### config.mk
export PLATFORM = asap7
export DESIGN_NAME = hsv_blob_centroid
export DESIGN_NICKNAME = d
export VERILOG_FILES = /design/src/rtl/hsv_blob_centroid.sv
export SDC_FILE = /design/constraint.sdc
export NUM_CORES = 1
export LEC_CHECK = 0
export BUFFER_PORTS_ARGS = -buffer_cell BUFx2_ASAP7_75t_R
export CELL_PAD_IN_SITES_DETAIL_PLACEMENT = 1
export CELL_PAD_IN_SITES_GLOBAL_PLACEMENT = 1
export CORE_ASPECT_RATIO = 1.2
export CORE_MARGIN = 1
export CORE_UTILIZATION = 53
export CORNER = BC
export DETAILED_ROUTE_END_ITERATION = 6
export GPL_TIMING_DRIVEN = 0
export PLACE_DENSITY = 0.92
export SKIP_CTS_REPAIR_TIMING = 1
export SYNTH_ARGS = -nofsm -noshare
export SYNTH_HDL_FRONTEND = slang
export SYNTH_SLANG_ARGS = --single-unit
### constraint.sdc
# times in ps, capacitances in fF
create_clock -name clock -period 1120 [get_ports clock]
set_clock_uncertainty 20 [all_clocks]
set_input_delay 56 -clock clock [delete_from_list [all_inputs] [get_ports clock]]
set_output_delay 56 -clock clock [all_outputs]
set_load 5 [all_outputs]
### src/rtl/hsv_blob_centroid.sv
// hsv_blob_centroid: HSV window threshold to a registered mask, per-frame hit
// accumulation, and a serial restoring divide that publishes the blob centroid.
`default_nettype none

module hsv_blob_centroid #(
  parameter int X_W        = 11,
  parameter int Y_W        = 10,
  parameter int CNT_W      = 19,
  parameter int SUM_W      = 30,
  parameter int MIN_PIXELS = 64
) (
  input  logic             clock,
  input  logic             reset,
  input  logic [7:0]       h,
  input  logic [7:0]       s,
  input  logic [7:0]       v,
  input  logic [X_W-1:0]   hcount,
  input  logic [Y_W-1:0]   vcount,
  input  logic             pixel_valid,
  input  logic             frame_end,
  input  logic [7:0]       h_min,
  input  logic [7:0]       h_max,
  input  logic [7:0]       s_min,
  input  logic [7:0]       v_min,
  output logic             mask,
  output logic             mask_valid,
  output logic [X_W-1:0]   centroid_x,
  output logic [Y_W-1:0]   centroid_y,
  output logic             centroid_valid,
  output logic             done,
  output logic             busy,
  output logic             dropped
);

  localparam int                BC_W     = $clog2(SUM_W);
  localparam logic [CNT_W-1:0]  MIN_CNT  = CNT_W'(MIN_PIXELS);
  localparam logic [CNT_W-1:0]  CNT_MAX  = '1;
  localparam logic [BC_W-1:0]   LAST_BIT = BC_W'(SUM_W - 1);

  typedef enum logic [1:0] {
    S_ACCUM   = 2'd0,
    S_DIVX    = 2'd1,
    S_DIVY    = 2'd2,
    S_PUBLISH = 2'd3
  } state_t;

  state_t            state_q;
  logic              mask_q, mask_valid_q, done_q, dropped_q;
  logic [X_W-1:0]    centroid_x_q;
  logic [Y_W-1:0]    centroid_y_q;
  logic              centroid_valid_q;

  logic [SUM_W-1:0]  sum_x_q, sum_y_q;
  logic [CNT_W-1:0]  cnt_q;
  logic [SUM_W-1:0]  sum_x_d, sum_y_d;
  logic [CNT_W-1:0]  cnt_d;

  logic [SUM_W-1:0]  dvd_q;
  logic [SUM_W-1:0]  snap_y_q;
  logic [CNT_W-1:0]  div_q;
  logic [CNT_W-1:0]  rem_q;
  logic [X_W-2:0]    quo_q;
  logic [BC_W-1:0]   bit_q;
  logic [X_W-1:0]    cx_hold_q;
  logic [Y_W-1:0]    cy_hold_q;

  logic              in_h, hit;
  logic [CNT_W:0]    rem_sh;
  logic              rem_ge;
  logic [CNT_W-1:0]  rem_d;
  logic [X_W-1:0]    quo_d;

  // h_min > h_max selects a window that wraps through hue 0.
  assign in_h = (h_min <= h_max) ? ((h >= h_min) && (h <= h_max))
                                 : ((h >= h_min) || (h <= h_max));
  assign hit  = pixel_valid & in_h & (s >= s_min) & (v >= v_min);

  assign sum_x_d = sum_x_q + (hit ? SUM_W'(hcount) : '0);
  assign sum_y_d = sum_y_q + (hit ? SUM_W'(vcount) : '0);
  assign cnt_d   = (hit && (cnt_q != CNT_MAX)) ? cnt_q + CNT_W'(1) : cnt_q;

  // Remainder stays below the divisor, so the low CNT_W bits of the difference are exact.
  assign rem_sh = {rem_q, dvd_q[SUM_W-1]};
  assign rem_ge = (rem_sh >= {1'b0, div_q});
  assign rem_d  = rem_ge ? (rem_sh[CNT_W-1:0] - div_q) : rem_sh[CNT_W-1:0];
  assign quo_d  = {quo_q, rem_ge};

  always_ff @(posedge clock) begin
    if (reset || frame_end) begin
      sum_x_q <= '0;
      sum_y_q <= '0;
      cnt_q   <= '0;
    end else begin
      sum_x_q <= sum_x_d;
      sum_y_q <= sum_y_d;
      cnt_q   <= cnt_d;
    end
  end

  always_ff @(posedge clock) begin
    if (reset) begin
      state_q          <= S_ACCUM;
      mask_q           <= 1'b0;
      mask_valid_q     <= 1'b0;
      done_q           <= 1'b0;
      dropped_q        <= 1'b0;
      centroid_x_q     <= '0;
      centroid_y_q     <= '0;
      centroid_valid_q <= 1'b0;
      dvd_q            <= '0;
      snap_y_q         <= '0;
      div_q            <= '0;
      rem_q            <= '0;
      quo_q            <= '0;
      bit_q            <= '0;
      cx_hold_q        <= '0;
      cy_hold_q        <= '0;
    end else begin
      mask_q       <= hit;
      mask_valid_q <= pixel_valid;
      done_q       <= 1'b0;
      dropped_q    <= frame_end && (state_q != S_ACCUM);

      case (state_q)
        S_ACCUM: begin
          if (frame_end) begin
            dvd_q    <= sum_x_d;
            snap_y_q <= sum_y_d;
            div_q    <= cnt_d;
            rem_q    <= '0;
            quo_q    <= '0;
            bit_q    <= '0;
            state_q  <= (cnt_d < MIN_CNT) ? S_PUBLISH : S_DIVX;
          end
        end

        S_DIVX: begin
          rem_q <= rem_d;
          quo_q <= quo_d[X_W-2:0];
          dvd_q <= {dvd_q[SUM_W-2:0], 1'b0};
          bit_q <= bit_q + BC_W'(1);
          if (bit_q == LAST_BIT) begin
            cx_hold_q <= quo_d;
            dvd_q     <= snap_y_q;
            rem_q     <= '0;
            quo_q     <= '0;
            bit_q     <= '0;
            state_q   <= S_DIVY;
          end
        end

        S_DIVY: begin
          rem_q <= rem_d;
          quo_q <= quo_d[X_W-2:0];
          dvd_q <= {dvd_q[SUM_W-2:0], 1'b0};
          bit_q <= bit_q + BC_W'(1);
          if (bit_q == LAST_BIT) begin
            cy_hold_q <= quo_d[Y_W-1:0];
            state_q   <= S_PUBLISH;
          end
        end

        S_PUBLISH: begin
          done_q <= 1'b1;
          if (div_q >= MIN_CNT) begin
            centroid_x_q     <= cx_hold_q;
            centroid_y_q     <= cy_hold_q;
            centroid_valid_q <= 1'b1;
          end else begin
            centroid_valid_q <= 1'b0;
          end
          state_q <= S_ACCUM;
        end

        default: state_q <= S_ACCUM;
      endcase
    end
  end

  assign mask           = mask_q;
  assign mask_valid     = mask_valid_q;
  assign centroid_x     = centroid_x_q;
  assign centroid_y     = centroid_y_q;
  assign centroid_valid = centroid_valid_q;
  assign done           = done_q;
  assign dropped        = dropped_q;
  assign busy           = (state_q != S_ACCUM);

endmodule

`default_nettype wire

==> tab_implementation.tex, run 1 <==
\begin{tabular}{lr}
\hline
Metric & Value \\
\hline
\multicolumn{2}{l}{\textbf{Run status}} \\
Run status & finished clean \\
\multicolumn{2}{l}{\textbf{Synthesis}} \\
Number of warnings issued by yosys & 1 \\
Cell variety after synth & 46 \\
Synthesized cell area & 222 sq um \\
Part of the Yosys area used for sequential elements & 31.7\% \\
Most used flip-flop cell after synthesis & DFFHQNx1 \\
Register bit count reported by yosys & 241 \\
Proportion of synthesized flip-flops having asynchronous set or reset & 0\% \\
Synth Area per Inst & 0.126 sq um \\
Synthesized net count & 1844 \\
Post-synthesis instance total & 1757 \\
\multicolumn{2}{l}{\textbf{Run}} \\
Maximum Capacitance Violations & 0 \\
\multicolumn{2}{l}{\textbf{Worst setup path}} \\
RR Startpoint & dvd\_q[29] \\
Flop-to-flop setup slack & 618 ps \\
Max incr delay on CP & 39 ps \\
Cell repeated most along the worst path & BUFx2 \\
Signal arrival time at the worst endpoint & 559 ps \\
CP Data Required Time & 1152 ps \\
Type of origin of the critical path & input port \\
Cell-by-cell listing of the critical path & BUFx2 > XNOR2x2 > OA211x2 > AO22x1 > AND3x2 > OR2x2 > MAJx2 > BUFx6f > BUFx2 > OR3x1 > FAx1 > NAND2x1 > MAJx2 > OR3x1 > AO32x1 > AOI21x1 > AO33x2 > BUFx2 > AND5x1 > XNOR2x2 > AND2x2 \\
Critical-path top delay cell & FAx1 \\
FF-to-FF End & rem\_q[13] \\
Path type of the worst setup path & in -> reg \\
Path depth of the worst reg2reg path & 18 \\
Type of element capturing the critical path & flip-flop \\
Critical path peak fanout & 10 \\
\multicolumn{2}{l}{\textbf{Detailed routing}} \\
Number of routed nets with antenna violations & 0 \\
Total vias in the final route & 16500 \\
Average vias per placed instance & 8.08 \\
Initial DRC Count & 300 \\
Drt first pass iters & 4 \\
Post-route DRC & 0 \\
Mean routed wirelength per cell & 2.59 microns \\
Total wire length after detailed routing & 5.29 mm \\
\multicolumn{2}{l}{\textbf{Global route}} \\
Maximum number of pins on one net before global-route repair & 29 \\
Vias in the first global route & 16000 \\
GRT Residual Overflow & 0 \\
Total track usage & 12.4\% \\
Wire length of the first global-routing pass & 8.20 mm \\
\multicolumn{2}{l}{\textbf{Final layout}} \\
Final design area excluding fillers & 240 sq um \\
Fill cell total of the finished layout & 2945 \\
Total inserted antenna cells & 0 \\
Number of nets in the finished design & 1961 \\
Post-synthesis to final-layout area growth & 8.29\% \\
Fraction of final layout cells with drive strength greater than 1 & 41.3\% \\
Final core area utilization & 58.2\% \\
\multicolumn{2}{l}{\textbf{Floorplan}} \\
Starting Density & 53.7\% \\
FP Rows & 82 \\
Vertical die dimension & 24.4 microns \\
Die Footprint & 504 sq um \\
Die extent in x & 20.7 microns \\
I/O pin count & 108 \\
Standard cell core area & 412 sq um \\
\multicolumn{2}{l}{\textbf{Min path}} \\
Min-delay worst type & in -> reg \\
Start point of the worst hold path & frame\_end \\
Number of cells on the worst hold path & 3 \\
Terminating pin of the worst hold path & dropped \\
\multicolumn{2}{l}{\textbf{Pwr}} \\
Leakage dissipation & 161 nW \\
Sw Ratio & 33.6\% \\
Comb power frac & 41.8\% \\
Switching component of the power & 0.381 mW \\
Fraction of power consumed by the clock network & 23.7\% \\
Total internal power & 0.751 mW \\
Seq pwr share & 34.4\% \\
Total power density per cell area & 4720 nW/um\^{}2 \\
Max VDD drop & 2.93 mV \\
\multicolumn{2}{l}{\textbf{STA}} \\
Sum of negative setup slack & 0 ps \\
Pins over their slew limit & 0 \\
Tmin final & 527 ps \\
Worst-case headroom to the max-slew limit & 70.8\% \\
Fmax & 1.90 GHz \\
Fin crit share & 47.0\% \\
Pin slew with the least headroom to its limit & 93.6 ps \\
Worst hold slack & 4.06 ps \\
Final setup fails & 0 \\
Number of hold violations in the final report & 0 \\
RSZ-0062 raised after global routing & false \\
\multicolumn{2}{l}{\textbf{Placed design}} \\
Detailed placer's ending HPWL & 4.09 mm \\
Cell Area, Placed & 234 sq um \\
Routability congestion estimate & 0.621 \\
Number of input and output port buffers inserted & 98 \\
\multicolumn{2}{l}{\textbf{Clocking}} \\
Clock slew at the register clock pins of the worst setup and hold paths & 15 ps \\
Clock latency on the worst-skew pair & 65 ps \\
Cts bufs inserted & 14 \\
Count of H-tree levels built during CTS & 1 \\
Clock root cell & BUFx8 \\
TritonCTS clock tree & built \\
Buffer levels on the longest clock path & 3 \\
Count of clock tree sinks & 241 \\
\hline
\end{tabular}
## layout by cell type (no fill, tap or decap), types with 11 or more instances in the layout
| cell | Yosys | final |
|---|---|---|
| NOR2x1 | 81 | 81 |
| OA31x2 | 11 | 11 |
| OA211x2 | 102 | 102 |
| MAJx2 | 25 | 25 |
| AO21x1 | 67 | 67 |
| AND2x2 | 117 | 117 |
| AND5x1 | 15 | 15 |
| AND4x1 | 20 | 20 |
| OA21x2 | 61 | 61 |
| AOI21x1 | 30 | 30 |
| OR2x2 | 55 | 55 |
| NAND2x1 | 99 | 99 |
| AO22x1 | 13 | 13 |
| XOR2x2 | 21 | 21 |
| AO32x1 | 20 | 20 |
| OR4x1 | 30 | 30 |
| XNOR2x2 | 90 | 90 |
| OAI22x1 | 25 | 25 |
| OAI21x1 | 24 | 24 |
| DFFHQNx1 | 241 | 241 |
| AND3x1 | 65 | 65 |
| OR3x1 | 108 | 108 |
| BUFx2 | 105 | 206 |
| INVx1 | 204 | 204 |
| OR5x1 | 16 | 16 |
| AO221x1 | 11 | 11 |
| OA222x2 | 23 | 23 |
| BUFx16f | 0 | 12 |
## state kept, by name (all words and copies together), names as in the netlist, 2 cells and up
| signal | flops |
|---|---|
| state_q | 2 |
| rem_q | 19 |
| sum_x_q | 30 |
| cy_hold_q | 10 |
| bit_q | 5 |
| dvd_q | 30 |
| snap_y_q | 30 |
| div_q | 19 |
| centroid_y | 10 |
| centroid_x | 11 |
| sum_y_q | 30 |
| cnt_q | 19 |
| cx_hold_q | 11 |
| quo_q | 10 |
## logic make-up (layout without fill, tap and decap cells)
family / after synthesis / in the layout / synth area share [%]
AOI/OAI and AO/OA: 433 / 433 / 24.4
xor gates and xnor gates: 114 / 114 / 8.27
adders and majority gates: 31 / 31 / 2.03
buffers and inverters: 319 / 444 / 8.03
DFF: 241 / 241 / 31.7
and+or+nand+nor: 619 / 619 / 25.5
## metal layers
| layer | GRT usage (%) | routed length (microns) |
|---|---|---|
| M7 | 0 | 0 |
| M4 | 2.60 | 489 |
| M2 | 25.3 | 1810 |
| M3 | 29.0 | 2850 |
| M5 | 2.54 | 144 |
| M6 | 0 | 3 |
## cell usage after synthesis (7+ instances only)
cell type    n  area share (%)
INVx1      204             4.0
AND3x1      65             2.6
AOI211x1     8            0.63
AND2x2     117             4.6
OR2x2       55             2.2
AO22x1      13            0.77
AND5x1      15            0.79
NAND2x1     99             3.9
XNOR2x2     90             6.5
MAJx2       25             1.5
AO221x1     11            0.72
OA222x2     23             1.8
OA211x2    102             5.4
DFFHQNx1   241              32
OR4x1       30             1.4
OA31x2      11             1.1
BUFx2      105             3.5
NOR2x1      81             3.2
AO21x1      67             2.6
AOI21x1     30             1.6
OAI21x1     24             1.3
OAI22x1     25             1.6
AND4x1      20            0.92
OR5x1       16            0.84
OA22x2       7            0.46
OR3x1      108             4.3
OA21x2      61             2.8
XOR2x2      21             1.5
AO32x1      20             1.1
## cell type report
class	instances	area, sq um	area share (%)
inverter	204	8.92	3.72
tap	164	4.78	1.99
clock inverter	5	0.714	0.298
sequential	241	70.3	29.3
buffer	115	8.88	3.70
clock buffer	19	5.51	2.30
timing repair buffer	101	7.36	3.07
multi-input combinational	1197	134	55.6
## through the flow
step           cells  worst slack (ps)  power, mW
3_5_place_dp    2019               533      0.873
3_3_place_gp    2019               536      0.864
5_1_grt         2046               589       1.16
6_report        2046               593       1.13
2_1_floorplan   1757               573      0.812
4_1_cts         2043               601       1.13
## worst max path at each step
stage               cells past startpoint     endpoint  slack [ps]  startpoint
finish                                 21  sum_x_q[24]         593        h[2]
detailed placement                     21  sum_x_q[24]         533        h[2]
global placement                       21  sum_x_q[24]         536        h[2]
CTS                                    21  sum_x_q[24]         601        h[2]
global route                           21  sum_x_q[24]         589        h[2]
floorplan                              21  sum_x_q[24]         573    h_max[2]
## power by group through the flow
stage	clock [mW]	sequential, mW	combinational [mW]
after floorplan	0	0.398	0.414
after global placement	0	0.401	0.463
after detailed placement	0	0.401	0.471
after CTS	0.268	0.391	0.473
after global routing	0.277	0.391	0.491
final	0.269	0.390	0.474
## critical path: cells and delay by family
family | cells | cell delay (ps)
XOR/XNOR | 2 | 49
AO/OA/AOI/OAI | 5 | 119
adder cells (fa/ha/maj) | 3 | 92
buffers and inverters | 4 | 85
AND/OR/NAND/NOR | 7 | 149
(Power assumes the default switching activity.)
==> run 2, diff against run 1 <==
--- a/config.mk
+++ b/config.mk
@@ -10,11 +10,11 @@
 export CELL_PAD_IN_SITES_GLOBAL_PLACEMENT = 1
 export CORE_ASPECT_RATIO = 1.2
 export CORE_MARGIN = 1
-export CORE_UTILIZATION = 53
+export CORE_UTILIZATION = 49
 export CORNER = BC
 export DETAILED_ROUTE_END_ITERATION = 6
 export GPL_TIMING_DRIVEN = 0
-export PLACE_DENSITY = 0.92
+export PLACE_DENSITY = 0.86
 export SKIP_CTS_REPAIR_TIMING = 1
 export SYNTH_ARGS = -nofsm -noshare
 export SYNTH_HDL_FRONTEND = slang
==> constraint.sdc (replaced) <==
# times in ps, capacitances in fF
create_clock -name clock -period 520 [get_ports clock]
set_clock_uncertainty 20 [all_clocks]
set_input_delay 26 -clock clock [delete_from_list [all_inputs] [get_ports clock]]
set_output_delay 26 -clock clock [all_outputs]
set_load 5 [all_outputs]
==> run 2 against run 1 <==
Sequential cell count did not move. Die area rose by 7.4%. Sequential share of layout area fell by 0.35 points. Largest cell class unchanged. Combinational power rose by 120%.
==> tab_implementation.tex, run 2 (same netlist as run 1, synthesis figures left out) <==
\begin{tabular}{lr}
\hline
Metric & Value \\
\hline
\multicolumn{2}{l}{\textbf{Floorplan}} \\
Starting Density & 49.8\% \\
Die Footprint & 542 sq um \\
Die extent in x & 21.4 microns \\
FP Rows & 85 \\
Standard cell core area & 445 sq um \\
Vertical die dimension & 25.3 microns \\
I/O pin count & 108 \\
\multicolumn{2}{l}{\textbf{Pwr}} \\
Leakage dissipation & 162 nW \\
Max VDD drop & 5.14 mV \\
Total power density per cell area & 10200 nW/um\^{}2 \\
\multicolumn{2}{l}{\textbf{STA}} \\
Post-route setup slack & 21.5 ps \\
Worst-case headroom to the max-slew limit & 71.4\% \\
Pins over their slew limit & 0 \\
Sum of negative setup slack & 0 ps \\
Tmin final & 499 ps \\
Worst hold slack & 0.805 ps \\
Pin slew with the least headroom to its limit & 91.6 ps \\
Number of hold violations in the final report & 0 \\
RSZ-0062 raised after global routing & false \\
Fin crit share & 95.9\% \\
Final setup fails & 0 \\
Fmax & 2.01 GHz \\
\multicolumn{2}{l}{\textbf{Worst setup path}} \\
Critical path peak fanout & 10 \\
Signal arrival time at the worst endpoint & 532 ps \\
Type of element capturing the critical path & flip-flop \\
Type of origin of the critical path & input port \\
CP Data Required Time & 554 ps \\
Path type of the worst setup path & in -> reg \\
\multicolumn{2}{l}{\textbf{Detailed routing}} \\
Initial DRC Count & 351 \\
Mean routed wirelength per cell & 2.61 microns \\
Post-route DRC & 0 \\
Number of routed nets with antenna violations & 0 \\
Total wire length after detailed routing & 5.40 mm \\
Drt first pass iters & 4 \\
Total vias in the final route & 16600 \\
Average vias per placed instance & 8.01 \\
\multicolumn{2}{l}{\textbf{Clocking}} \\
Count of H-tree levels built during CTS & 1 \\
Clock latency on the worst-skew pair & 67 ps \\
Buffer levels on the longest clock path & 3 \\
Clock root cell & BUFx8 \\
Clock slew at the register clock pins of the worst setup and hold paths & 14 ps \\
Cts bufs inserted & 15 \\
TritonCTS clock tree & built \\
Count of clock tree sinks & 241 \\
\multicolumn{2}{l}{\textbf{Placed design}} \\
Detailed placer's ending HPWL & 4.15 mm \\
Routability congestion estimate & 0.632 \\
Count of placed standard cells including taps & 2025 \\
Number of input and output port buffers inserted & 98 \\
Worst setup slack after placement & -40.0 ps \\
\multicolumn{2}{l}{\textbf{Final layout}} \\
Number of nets in the finished design & 1979 \\
Leading cell type in the layout, fill and taps excluded & DFFHQNx1 \\
Post-synthesis to final-layout area growth & 9.58\% \\
Fill cell total of the finished layout & 3084 \\
Total inserted antenna cells & 0 \\
Fraction of final layout cells with drive strength greater than 1 & 41.9\% \\
Final core area utilization & 54.6\% \\
Most used cells in the layout excluding fill and tap cells & DFFHQNx1, BUFx2, INVx1, AND2x2, OR3x1 \\
Final cell count without fillers & 2071 \\
\multicolumn{2}{l}{\textbf{Global route}} \\
Total track usage & 11.6\% \\
Maximum number of pins on one net before global-route repair & 28 \\
Vias in the first global route & 15900 \\
Wire length of the first global-routing pass & 8.23 mm \\
GRT Residual Overflow & 0 \\
\multicolumn{2}{l}{\textbf{Run status}} \\
Run status & finished clean \\
\multicolumn{2}{l}{\textbf{Run}} \\
Maximum Capacitance Violations & 0 \\
\multicolumn{2}{l}{\textbf{Min path}} \\
Min-delay worst type & in -> reg \\
\hline
\end{tabular}
==> run 2: cell types whose count changed in the layout (fill, tap and decap cells not counted), sizes merged <==
cell and change:
INV -2, BUF +16, CKINVDC +5
==> run 2: cell type report <==
type                    instances  area [sq um]  area share (%)
multi-input cells            1197           134            55.0
flip-flops and latches        241          70.3            28.9
inverters                     204          8.92            3.67
plain buffers                 115          8.88            3.66
repair buffers                118          8.60            3.54
clock buffers                  18          5.37            2.21
well taps                     170          4.96            2.04
clock inverters                 8          2.32           0.954
==> run 2: power breakdown <==
group	switching, mW	internal (mW)
Clock	0.293	0.311
Sequential	0.0482	0.792
Combinational	0.502	0.520
==> run 2: worst max-delay path, cell delays in order <==
cell	delay (ps)
BUFx2	13
XNOR2x2	25
OA211x2	27
AO22x1	21
AND3x2	16
OR2x2	16
MAJx2	31
BUFx6f	23
BUFx2	26
OR3x1	29
FAx1	39
NAND2x1	13
MAJx2	22
OR3x1	23
AO32x1	29
AOI21x1	19
AO33x2	23
BUFx2	22
AND5x1	39
XNOR2x2	25
AND2x2	14
==> run 2: worst paths after layout <==
kind	startpoint	endpoint	slack, ps	cells past startpoint
setup / recovery	h[2]	sum_x_q[24]	21	21
hold / removal	reset	rem_q[2]	0.8	5
setup reg to reg	dvd_q[29]	rem_q[13]	29	18
hold reg to reg	rem_q[7]	rem_q[7]	16	1
==> run 2: per-stage QoR <==
stage / power (mW) / area [sq um]
CTS: 2.46 / 241
detailed placement: 1.88 / 234
global placement: 1.86 / 234
finish: 2.47 / 243
floorplan: 1.75 / 222
global route: 2.53 / 243
==> run 2: routing by layer <==
layer	track usage, %	routed length (microns)	vias to the layer above
M1	-	-	6402
M2	24.2	1880	9262
M3	26.9	2940	843
M4	2.75	472	85
M5	1.74	103	0
M6	0	0	0
M7	0	0	-
